`config.mk`:
```
export PLATFORM = asap7
export DESIGN_NAME = div_result_bcd_formatter
export DESIGN_NICKNAME = d
export VERILOG_FILES = /design/src/rtl/div_result_bcd_formatter.sv
export SDC_FILE = /design/constraint.sdc
export NUM_CORES = 1
export LEC_CHECK = 0
export ABC_AREA = 1
export BUFFER_PORTS_ARGS = -buffer_cell BUFx4_ASAP7_75t_R
export CORE_AREA = 0.5 0.5 10.9 11.1
export CORNER = WC
export CTS_BUF_LIST = BUFx4_ASAP7_75t_R BUFx8_ASAP7_75t_R
export DETAILED_ROUTE_END_ITERATION = 8
export DIE_AREA = 0 0 11.4 11.6
export PLACE_DENSITY_LB_ADDON = 0.05
export SETUP_SLACK_MARGIN = 15.0
export SYNTH_ARGS = -nofsm -noshare
export SYNTH_HDL_FRONTEND = slang
export SYNTH_SLANG_ARGS = --single-unit
```
`constraint.sdc`:
```
# times in ps, capacitances in fF
create_clock -name CLOCK -period 360 [get_ports CLOCK]
set_input_delay 72 -clock CLOCK [delete_from_list [all_inputs] [get_ports CLOCK]]
set_output_delay 72 -clock CLOCK [all_outputs]
set_load 0.5 [all_outputs]
```
`src/rtl/div_result_bcd_formatter.sv`:
```
// Converts the divider's signed quotient/remainder into sign + BCD digits.
// Serial double dabble, one bit per clock: quotient first, then remainder.
module div_result_bcd_formatter #(
   parameter int unsigned WIDTH  = 8,
   parameter int unsigned DIGITS = 3
) (
   input  logic                  CLOCK,
   input  logic                  RESET,
   input  logic                  START,
   input  logic [WIDTH-1:0]      Quotient,
   input  logic [WIDTH-1:0]      Remainder,
   input  logic                  DivByZero,
   output logic                  BUSY,
   output logic                  DONE,
   output logic                  Error,
   output logic                  QSign,
   output logic [4*DIGITS-1:0]   QBCD,
   output logic                  RSign,
   output logic [4*DIGITS-1:0]   RBCD
);

   localparam int unsigned BCD_W = 4 * DIGITS;
   localparam int unsigned CNT_W = (WIDTH > 1) ? $clog2(WIDTH) : 1;
   localparam int unsigned SH_W  = BCD_W + WIDTH;

   typedef enum logic [1:0] {IDLE, CONV_Q, CONV_R, FINISH} state_t;

   state_t             state, next_state;
   logic [CNT_W-1:0]   cnt;
   logic [BCD_W-1:0]   acc;
   logic [BCD_W-1:0]   q_hold;
   logic [WIDTH-1:0]   mag;
   logic [WIDTH-1:0]   r_mag;
   logic               q_neg, r_neg, dz;

   logic               accept_c, last_c;
   logic [BCD_W-1:0]   adj_c, acc_next_c;
   logic [WIDTH-1:0]   mag_next_c;
   logic [SH_W-1:0]    shift_c;

   // Two's-complement magnitude; the most negative value maps to 2^(WIDTH-1).
   function automatic logic [WIDTH-1:0] mag_of(input logic [WIDTH-1:0] v);
      return v[WIDTH-1] ? WIDTH'(~v + WIDTH'(1)) : v;
   endfunction

   always_ff @(posedge CLOCK) begin
      if (RESET) state <= IDLE;
      else       state <= next_state;
   end

   always_comb begin
      next_state = state;
      accept_c   = 1'b0;
      last_c     = (cnt == CNT_W'(WIDTH - 1));
      case (state)
         IDLE: begin
            if (START) begin
               next_state = CONV_Q;
               accept_c   = 1'b1;
            end
         end
         CONV_Q: if (last_c) next_state = CONV_R;
         CONV_R: if (last_c) next_state = FINISH;
         FINISH: begin
            if (START) begin
               next_state = CONV_Q;
               accept_c   = 1'b1;
            end else begin
               next_state = IDLE;
            end
         end
         default: next_state = IDLE;
      endcase
   end

   // One double-dabble step: add 3 to every nibble >= 5, then shift left.
   always_comb begin
      adj_c = acc;
      for (int i = 0; i < int'(DIGITS); i++) begin
         if (acc[4*i +: 4] >= 4'd5) adj_c[4*i +: 4] = acc[4*i +: 4] + 4'd3;
      end
      shift_c    = {adj_c, mag} << 1;
      acc_next_c = shift_c[SH_W-1:WIDTH];
      mag_next_c = shift_c[WIDTH-1:0];
   end

   always_ff @(posedge CLOCK) begin
      if (RESET) begin
         cnt    <= '0;
         acc    <= '0;
         q_hold <= '0;
         mag    <= '0;
         r_mag  <= '0;
         q_neg  <= 1'b0;
         r_neg  <= 1'b0;
         dz     <= 1'b0;
         BUSY   <= 1'b0;
         DONE   <= 1'b0;
         Error  <= 1'b0;
         QSign  <= 1'b0;
         QBCD   <= '0;
         RSign  <= 1'b0;
         RBCD   <= '0;
      end else begin
         DONE <= 1'b0;
         if (accept_c) begin
            mag   <= mag_of(Quotient);
            r_mag <= mag_of(Remainder);
            q_neg <= Quotient[WIDTH-1];
            r_neg <= Remainder[WIDTH-1];
            dz    <= DivByZero;
            acc   <= '0;
            cnt   <= '0;
            BUSY  <= 1'b1;
         end else if (state == CONV_Q || state == CONV_R) begin
            cnt <= last_c ? '0 : cnt + CNT_W'(1);
            if (last_c && state == CONV_Q) begin
               q_hold <= acc_next_c;
               acc    <= '0;
               mag    <= r_mag;
            end else begin
               acc <= acc_next_c;
               mag <= mag_next_c;
            end
            // Publish all results together on entry to FINISH.
            if (last_c && state == CONV_R) begin
               BUSY  <= 1'b0;
               DONE  <= 1'b1;
               Error <= dz;
               if (dz) begin
                  QSign <= 1'b0;
                  RSign <= 1'b0;
                  QBCD  <= {BCD_W{1'b1}};
                  RBCD  <= {BCD_W{1'b1}};
               end else begin
                  QSign <= q_neg;
                  RSign <= r_neg;
                  QBCD  <= q_hold;
                  RBCD  <= acc_next_c;
               end
            end
         end
      end
   end

endmodule

```
==> flow_metrics.env, run 1 <==
export IMPL_power_density_nw_per_um2=5592
export IMPL_dpl_hpwl_um=772.2
export IMPL_cts_buffers_inserted=9
export IMPL_wl_per_cell_um=1.610
export IMPL_area_growth_syn_to_layout_pct=20.51
export IMPL_ys_warn_count=1
export IMPL_syn_nets=469
export IMPL_worst_slack_ps=2.639
export IMPL_pre_cts_slack_ps=-4.868
export IMPL_grt_pass1_wl_mm=1.650
export IMPL_async_flop_share=0
export IMPL_grt_pass1_vias=3689
export IMPL_grt_total_usage=0.09520
export IMPL_drt_initial_drc_count=56
export IMPL_power_share_sequential=0.538
export IMPL_synth_area_sq_um=58.15
export IMPL_cts_tree="done"
export IMPL_path_max_fanout=4
export IMPL_worst_pin_slew_ps=120.7
export IMPL_p_int_uw=282.0
export IMPL_min_period_ps=357.4
export IMPL_yosysTopAreaCellShare=0.3862
export IMPL_drv_slew=0
export IMPL_post_route_util=0.6452
export IMPL_cp_start_kind="register"
export IMPL_cts_hold_buf=0
export IMPL_ir_drop_v=0.002858
export IMPL_clkPwrFrac=0.292
export IMPL_vias=3959
export IMPL_synth_main_ff_cell="DFFHQNx1"
export IMPL_row_count=39
export IMPL_synthDistinctLibCells=31
export IMPL_arrival_ps=429
export IMPL_die_h_um=11.60
export IMPL_die_area_sq_um=132.2
export IMPL_synth_cells=449
export IMPL_htreeDepth=3
export IMPL_hold_class="in -> reg"
export IMPL_multi_input_area_sq_um=30.75
export IMPL_clk_pin_slew_worst_paths_ps=35
export IMPL_rsz0062_at_grt="yes"
export IMPL_overflow=0
export IMPL_grt_start_max_net_pins=21
export IMPL_cts_sinks=77
export IMPL_power_switching_uw=108.8
export IMPL_clock_path_buffers=2
export IMPL_synth_seq_cells=77
export IMPL_finalHoldViolCount=0
export IMPL_final_seq_area_sq_um=22.45
export IMPL_switching_share=0.2777
export IMPL_synthTopCellsByCount="DFFHQNx1, INVx1, AOI21x1"
export IMPL_drcViolationCount=0
export IMPL_io_pins=49
export IMPL_crit_type="reg -> reg"
export IMPL_yosysSeqAreaShare=0.3862
export IMPL_pwr_share_comb=0.170
export IMPL_total_leakage_power_uw=0.9758
export IMPL_avgViaCountPerCell=6.355
export IMPL_max_slew_margin_rel=0.6228
export IMPL_die_w_um=11.40
export IMPL_rrSetupSlack_ps=3
export IMPL_synth_most_common_cell="DFFHQNx1"
export IMPL_start_util=0.5354
export IMPL_cts_root_buffer="BUFx4"
export IMPL_coreArea_sq_um=108.6
export IMPL_fill_cells=586
export IMPL_setup_viol=0
export IMPL_ant_nets=0
export IMPL_status="completed"
export IMPL_cp_end_kind="register"
export IMPL_yosysTopAreaCell="DFFHQNx1"
export IMPL_place_congestion=0.5373
export IMPL_fin_crit_sh=0.9927
export IMPL_dr_pass1_iters=2
export IMPL_syn_area_per_cell_sq_um=0.1295
export IMPL_clock_latency_ps=93
export IMPL_fin_nets=562
export IMPL_port_buffers=48
export IMPL_wl_mm=1.003
export IMPL_insertedDiodeCount=0
export IMPL_synth_area_leaders="DFFHQNx1, AOI21x1, AO21x1"
export IMPL_fmax_mhz=2798
export IMPL_cap_violations=0
export IMPL_cp_required_ps=432
export IMPL_drive_gt1_frac=0.3560
export IMPL_finClkSkew_ps=6.529
==> state kept, by name (all words and copies together) (netlist names), 2 cells and up <==
signal  count
mag         8
acc        12
cnt         3
r_mag       8
state       2
q_hold     12
QBCD       12
RBCD       12
==> cell usage in the layout (no fill, tap or decap), types with 6 or more instances in the layout <==
cell type   n
DFFHQNx1   77
OA21x2     30
BUFx3      18
NAND2x2     7
INVx1      65
AO21x1     42
XOR2x2      9
BUFx2      22
AO22x1      8
NAND2x1    38
AOI21x1    54
BUFx6f     11
NOR2x2      9
OAI21x1     9
NOR2x1     36
BUFx4      57
AND2x2      6
==> path summary, 6_finish.rpt <==
path                   from       to  cells past startpoint
setup / recovery   state[0]   cnt[0]                      7
hold / removal    DivByZero       dz                      2
setup reg to reg   state[0]   cnt[0]                      7
hold reg to reg   q_hold[9]  QBCD[9]                      1
==> metrics by stage <==
stage / instances / setup TNS [ps] / cell area, sq um / power [uW] / hold slack (ps)
floorplan: 449 / -11.91 / 58.32 / 268.6 / 79.05
global placement: 593 / -0.1371 / 66.22 / 279.8 / 84.35
detailed placement: 593 / -7.302 / 66.22 / 280.4 / 85.14
CTS: 614 / 0 / 68.51 / 390.0 / 19.48
global route: 623 / -46.82 / 70.07 / 402.2 / 15.69
finish: 623 / 0 / 70.07 / 391.8 / 20.58
==> worst max-delay path: stages (launching register included) <==
cell      delay, ps
DFFHQNx1        112
INVx3            32
NAND2x2          24
NAND2x2          33
NOR2x2           29
NOR2x2           33
BUFx6f           36
AND3x1           36
==> per-layer routing <==
layer	vias to the layer above	GRT usage	routed length [um]
M1	1642	-	-
M2	2120	0.2459	456
M3	156	0.1693	457
M4	41	0.02280	64
M5	0	0.03143	25
M6	0	0	0
M7	-	0	0
==> power groups by stage <==
stage / clock network, uW / logic (uW) / registers, uW
floorplan: 0 / 50.4 / 218
global placement: 0 / 61.1 / 219
detailed placement: 0 / 61.7 / 219
CTS: 115 / 64.3 / 211
global route: 121 / 70.3 / 211
finish: 114 / 66.7 / 211
==> logic make-up (layout without fill, tap and decap cells) <==
family | Yosys count | after routing | synth area share
AOI/OAI and AO/OA | 157 | 157 | 0.2989
buffers and inverters | 91 | 186 | 0.09478
xor gates and xnor gates | 11 | 11 | 0.03034
and+or+nand+nor | 113 | 114 | 0.1898
DFF | 77 | 77 | 0.3862
==> timing repair <==
| item | 4_1_cts | 5_1_grt |
|---|---|---|
| endpoints found under the setup margin | 57 | 72 |
| setup buffers | 7 | 7 |
| cloned | 0 | 2 |
| pin swaps | 5 | 13 |
| resized for setup | 13 | 27 |
==> area by class of cell <==
type | count | area share
Multi-Input combinational cell | 282 | 0.4388
Sequential cell | 77 | 0.3204
Timing Repair Buffer | 100 | 0.1398
Inverter | 71 | 0.04786
Tap cell | 78 | 0.03246
Clock buffer | 10 | 0.01561
Clock inverter | 4 | 0.004370
Timing Repair inverter | 1 | 0.0006242
Note: power is estimated with default switching activity, not from simulation.
==> run 2: changes to the inputs <==
==> constraint.sdc (replaced) <==
# times in ps, capacitances in fF
create_clock -name CLOCK -period 290 [get_ports CLOCK]
set_input_delay 58 -clock CLOCK [delete_from_list [all_inputs] [get_ports CLOCK]]
set_output_delay 58 -clock CLOCK [all_outputs]
set_load 0.5 [all_outputs]
==> run 2 against run 1 <==
The run now ends with negative setup slack unresolved. Largest power group unchanged. Cell count up 8.8%. Combinational power rose by 34%. Critical path type unchanged. Highest routed layer unchanged. Total power increased by 29%. Fmax up 0.31%. Clock power up 38%. Via count increased by 6.3%. Die area is the same.
==> flow_metrics.env, run 2 (same netlist as run 1, synthesis figures left out) <==
export IMPL_wl_mm=1.078
export IMPL_fin_nets=615
export IMPL_worst_r2r_endpoint="r_mag[7]"
export IMPL_dp_cells=611
export IMPL_drv_slew=0
export IMPL_arrival_ps=428
export IMPL_cts_root_buffer="BUFx4"
export IMPL_area_growth_syn_to_layout_pct=29.89
export IMPL_power_density_nw_per_um2=6716
export IMPL_vias=4209
export IMPL_fin_crit_sh=1.228
export IMPL_wl_per_cell_um=1.590
export IMPL_status="complete, but fails checks"
export IMPL_fin_tns_setup_ps=-4071
export IMPL_postPlaceCellArea_sq_um=68.03
export IMPL_htreeDepth=3
export IMPL_dpl_hpwl_um=773
export IMPL_crit_end="r_mag[7]"
export IMPL_ir_drop_v=0.004049
export IMPL_port_buffers=48
export IMPL_drt_m2_wl_um=479
export IMPL_hp_start="Remainder[7]"
export IMPL_die_w_um=11.40
export IMPL_final_seq_area_sq_um=22.45
export IMPL_fin_area_sq_um=75.52
export IMPL_row_count=39
export IMPL_fill_cells=581
export IMPL_insertedDiodeCount=0
export IMPL_coreArea_sq_um=108.6
export IMPL_path_max_fanout=6
export IMPL_stdcell_count=678
export IMPL_ant_nets=0
export IMPL_r2r_cells=7
export IMPL_r2r_start="state[0]"
export IMPL_fmax_mhz=2807
export IMPL_dr_pass1_iters=2
export IMPL_total_leakage_power_uw=1.110
export IMPL_rrSetupSlack_ps=-66
export IMPL_highest_layer="M5"
export IMPL_place_congestion=0.5352
export IMPL_avgViaCountPerCell=6.208
export IMPL_drive_gt1_frac=0.4317
export IMPL_worst_slack_ps=-66.25
export IMPL_grt_pass1_vias=3842
export IMPL_die_area_sq_um=132.2
export IMPL_cts_sinks=77
export IMPL_mostFrequentLayoutCells="DFFHQNx1, BUFx2, INVx1"
export IMPL_clk_pin_slew_worst_paths_ps=39
export IMPL_clock_latency_ps=93
export IMPL_multi_input_area_sq_um=31.03
export IMPL_startpoint="state[0]"
export IMPL_start_util=0.5354
export IMPL_grt_total_usage=0.1025
export IMPL_die_h_um=11.60
export IMPL_min_period_ps=356.3
export IMPL_finClkSkew_ps=5.789
export IMPL_drcViolationCount=0
export IMPL_finalHoldViolCount=0
export IMPL_worst_pin_slew_ps=137.7
export IMPL_m4_length_um=66
export IMPL_cp_end_kind="register"
export IMPL_setup_viol=80
export IMPL_layout_commonest_cell="DFFHQNx1"
export IMPL_cp_required_ps=362
export IMPL_hold_class="in -> reg"
export IMPL_wl_m3_um=503
export IMPL_cts_tree="done"
export IMPL_rsz0062_at_grt="yes"
export IMPL_overflow=0
export IMPL_crit_type="reg -> reg"
export IMPL_cts_buffers_inserted=9
export IMPL_io_pins=49
export IMPL_clock_path_buffers=2
export IMPL_grt_pass1_wl_mm=1.757
export IMPL_cap_violations=0
export IMPL_drt_initial_drc_count=121
export IMPL_violations="negative setup slack"
export IMPL_grt_start_max_net_pins=20
export IMPL_max_slew_margin_rel=0.5697
export IMPL_cp_start_kind="register"
run 2: cell count changes in the layout (fill, tap and decap cells not counted), sizes merged:
cell and change:
NOR2 +1, BUF +51, CKINVDC +1, INV +2
run 2: layer usage:
metal,vias to the layer above,track usage
M7,-,0
M6,0,0
M5,0,0.03734
M4,39,0.02102
M3,163,0.1862
M2,2256,0.2607
M1,1751,-
run 2: critical path: stages (launching register included):
cell,delay [ps]
DFFHQNx1,101
BUFx3,40
NAND2x2,21
NAND2x2,37
NOR2x2,33
BUFx6f,39
OR3x1,48
OAI21x1,14
run 2: per-stage QoR:
step	util	hold slack, ps	total power [uW]	setup WS [ps]
6_report	0.6954	10.17	507.2	-66.25
5_1_grt	0.6954	4.947	521.4	-76.71
4_1_cts	0.6773	1.039	505.2	-64.07
3_5_place_dp	0.6264	84.45	351.7	-66.91
3_3_place_gp	0.6264	83.93	351.4	-63.51
2_1_floorplan	-	69.20	334.1	-73.12
run 2: area by class of cell:
cell class | count | share of cell area
repair inverters | 2 | 0.001544
repair buffers | 151 | 0.1903
flip-flops and latches | 77 | 0.2973
well taps | 78 | 0.03012
multi-input cells | 283 | 0.4108
clock inverters | 6 | 0.01004
clock buffers | 10 | 0.01448
inverters | 71 | 0.04537
run 2: how the worst min path moves through the flow:
stage / to / slack, ps / cells past startpoint
global route: r_neg / 5 / 2
floorplan: mag[5] / 69 / 2
CTS: dz / 1 / 2
global placement: q_hold[0] / 84 / 1
detailed placement: q_hold[0] / 84 / 1
finish: r_neg / 10 / 2
run 2: repair_timing:
item                       4_1_cts  5_1_grt
setup endpoints to repair      106      106
pin swaps                       22        9
hold endpoints to repair         0        1
hold buffers                     0        1
setup buffers                   28       17
gates resized for setup         58       20
cloned                           5        1
run 2: power by group:
part,leakage (uW),total (uW),switching [uW],internal (uW)
clock,0.0271,157,95.2,62.1
sequential,0.199,261,4.77,256
combinational,0.884,89.3,47.7,40.8
total,1.11,507,148,359
==> run 3: changes to the inputs <==
--- a/config.mk
+++ b/config.mk
@@ -5,13 +5,16 @@
 export SDC_FILE = /design/constraint.sdc
 export NUM_CORES = 1
 export LEC_CHECK = 0
-export ABC_AREA = 1
+export ABC_AREA = 0
 export BUFFER_PORTS_ARGS = -buffer_cell BUFx4_ASAP7_75t_R
-export CORE_AREA = 0.5 0.5 10.9 11.1
+export CAP_MARGIN = 10
+export CELL_PAD_IN_SITES_DETAIL_PLACEMENT = 0
+export CELL_PAD_IN_SITES_GLOBAL_PLACEMENT = 2
+export CORE_AREA = 0.5 0.5 13.3 13.5
 export CORNER = WC
 export CTS_BUF_LIST = BUFx4_ASAP7_75t_R BUFx8_ASAP7_75t_R
 export DETAILED_ROUTE_END_ITERATION = 8
-export DIE_AREA = 0 0 11.4 11.6
+export DIE_AREA = 0 0 13.8 14
 export PLACE_DENSITY_LB_ADDON = 0.05
 export SETUP_SLACK_MARGIN = 15.0
 export SYNTH_ARGS = -nofsm -noshare
==> run 3 against run 2 <==
Count of clock-buffer cells in the layout is 1 higher. The run still ends with negative setup slack unresolved. Total power decreased by 2.7%. Flip-flop and latch count did not move. Largest cell class unchanged. Wire length increased by 16%. Design area rose by 0.27%. Via count is 2.8% lower. Combinational power shrank 13%. Clock power about the same. Synthesized cell count is 4.7% lower. Register-to-register slack improved by 4 ps. Largest power group unchanged. Non-clock buffer count up 29.
==> flow_metrics.env, run 3 <==
export IMPL_pwr_share_comb=0.158
export IMPL_r2r_start="cnt[2]"
export IMPL_vias=4092
export IMPL_status="complete, but fails checks"
export IMPL_drcViolationCount=0
export IMPL_power_share_sequential=0.527
export IMPL_clock_path_buffers=2
export IMPL_die_h_um=14
export IMPL_drt_initial_drc_count=80
export IMPL_syn_nets=448
export IMPL_start_util=0.3468
export IMPL_mostFrequentLayoutCells="BUFx2, DFFHQNx1, INVx1"
export IMPL_synth_cells=428
export IMPL_syn_area_per_cell_sq_um=0.1338
export IMPL_rrSetupSlack_ps=-62
export IMPL_cts_tree="done"
export IMPL_cts_hold_buf=0
export IMPL_path_max_fanout=9
export IMPL_worst_slack_ps=-62.23
export IMPL_ant_nets=0
export IMPL_area_growth_syn_to_layout_pct=32.23
export IMPL_grt_pass1_wl_mm=1.963
export IMPL_yosysTopAreaCellShare=0.3921
export IMPL_synth_area_leaders="DFFHQNx1, OA211x2, AOI211x1"
export IMPL_cts_sinks=77
export IMPL_grt_pass1_vias=3931
export IMPL_drive_gt1_frac=0.5270
export IMPL_overflow=0
export IMPL_port_buffers=48
export IMPL_max_slew_margin_rel=0.7317
export IMPL_die_area_sq_um=193.2
export IMPL_row_count=48
export IMPL_wl_mm=1.246
export IMPL_synth_seq_cells=77
export IMPL_clkPwrFrac=0.316
export IMPL_cts_root_buffer="BUFx4"
export IMPL_crit_type="reg -> reg"
export IMPL_fin_nets=590
export IMPL_async_flop_share=0
export IMPL_rsz0062_at_grt="yes"
export IMPL_yosysTopAreaCell="DFFHQNx1"
export IMPL_synth_area_sq_um=57.27
export IMPL_place_congestion=0.5300
export IMPL_cp_start_kind="register"
export IMPL_yosysSeqAreaShare=0.3921
export IMPL_fill_cells=905
export IMPL_min_period_ps=352.2
export IMPL_cap_violations=0
export IMPL_cp_end_kind="register"
export IMPL_hp_start="Remainder[5]"
export IMPL_hold_class="in -> reg"
export IMPL_layout_commonest_cell="BUFx2"
export IMPL_cp_required_ps=364
export IMPL_dpl_hpwl_um=828
export IMPL_fin_tns_setup_ps=-3443
export IMPL_r2r_cells=6
export IMPL_die_w_um=13.80
export IMPL_synth_main_ff_cell="DFFHQNx1"
export IMPL_synth_most_common_cell="DFFHQNx1"
export IMPL_switching_share=0.2640
export IMPL_hold_slack_ps=13.28
export IMPL_dr_pass1_iters=2
export IMPL_ir_drop_v=0.002467
export IMPL_insertedDiodeCount=0
export IMPL_fin_crit_sh=1.215
export IMPL_avgViaCountPerCell=6.098
export IMPL_clock_latency_ps=93
export IMPL_arrival_ps=426
export IMPL_power_switching_uw=130.3
export IMPL_clk_pin_slew_worst_paths_ps=38
export IMPL_total_leakage_power_uw=1.137
export IMPL_fmax_mhz=2839
export IMPL_finClkSkew_ps=6.559
export IMPL_ys_warn_count=1
export IMPL_grt_total_usage=0.08191
export IMPL_wl_per_cell_um=1.857
export IMPL_synthTopCellsByCount="DFFHQNx1, INVx1, BUFx2"
export IMPL_htreeDepth=3
export IMPL_io_pins=49
export IMPL_worst_r2r_endpoint="mag[5]"
export IMPL_drv_slew=0
export IMPL_grt_start_max_net_pins=25
export IMPL_setup_viol=81
export IMPL_p_int_uw=362.2
export IMPL_violations="negative setup slack"
export IMPL_crit_end="mag[5]"
export IMPL_worst_pin_slew_ps=85.86
export IMPL_synthDistinctLibCells=33
export IMPL_coreArea_sq_um=165.2
export IMPL_startpoint="cnt[2]"
export IMPL_cts_buffers_inserted=9
export IMPL_power_density_nw_per_um2=6518
export IMPL_finalHoldViolCount=0
-- run 3: worst min path at each step --
stage,endpoint,slack [ps],cells past startpoint
global placement,mag[0],85,1
finish,r_mag[5],13,3
CTS,r_mag[5],9,3
floorplan,mag[0],81,1
global route,r_mag[5],6,3
detailed placement,mag[0],84,1
-- run 3: worst max-delay path, cell delays in order, from the launching register on --
cell and delay (ps):
DFFHQNx1 97, OR3x1 61, OR3x1 55, BUFx6f 37, NAND2x1 17, AO21x1 29
OA211x2 37
-- run 3: power by group through the flow --
stage          Sequential, uW  Clock [uW]  Combinational, uW
6_report                  260         156               77.8
5_1_grt                   260         166               81.7
4_1_cts                   260         158               76.7
3_5_place_dp              270           0               70.1
3_3_place_gp              270           0               70.1
2_1_floorplan             270           0               55.0
-- run 3: what timing repair did --
item / in CTS / in global routing
pin swaps: 27 / 8
cloned: 9 / 1
gates resized for setup: 75 / 8
setup buffers: 44 / 13
endpoints found under the setup margin: 106 / 106
-- run 3: final cells by class --
class / count / area (sq um) / area share
multi-input cells: 247 / 29.34 / 0.3874
inverters: 55 / 2.449 / 0.03235
clock inverters: 5 / 0.4228 / 0.005583
flip-flops and latches: 77 / 22.45 / 0.2965
repair buffers: 180 / 17.07 / 0.2255
well taps: 96 / 2.799 / 0.03697
clock buffers: 11 / 1.196 / 0.01579
-- run 3: cell families after synthesis --
kind of cell / share of synthesized area
and+or+nand+nor: 0.1772
buffers and inverters: 0.1191
xor gates and xnor gates: 0.04761
DFF: 0.3921
AOI/OAI and AO/OA: 0.2640
-- run 3: routing by layer --
metal	global-route usage	wire length, um	vias to the layer above
M1	-	-	1713
M2	0.1781	529	2251
M3	0.1751	645	104
M4	0.02158	51	24
M5	0.02108	20	0
M6	0	0	0
M7	0	0	-
-- run 3: metrics by stage --
stage / instances / instance area [sq um] / power, uW / setup WS, ps / util
6_report: 671 / 75.73 / 493.6 / -62.23 / 0.4585
3_5_place_dp: 590 / 66.51 / 340.3 / -61.98 / 0.4027
5_1_grt: 671 / 75.73 / 508.1 / -75.68 / 0.4585
4_1_cts: 658 / 74.53 / 494.6 / -62.40 / 0.4513
2_1_floorplan: 428 / 58.06 / 324.5 / -83.84 / -
3_3_place_gp: 590 / 66.51 / 340.3 / -59.81 / 0.4027
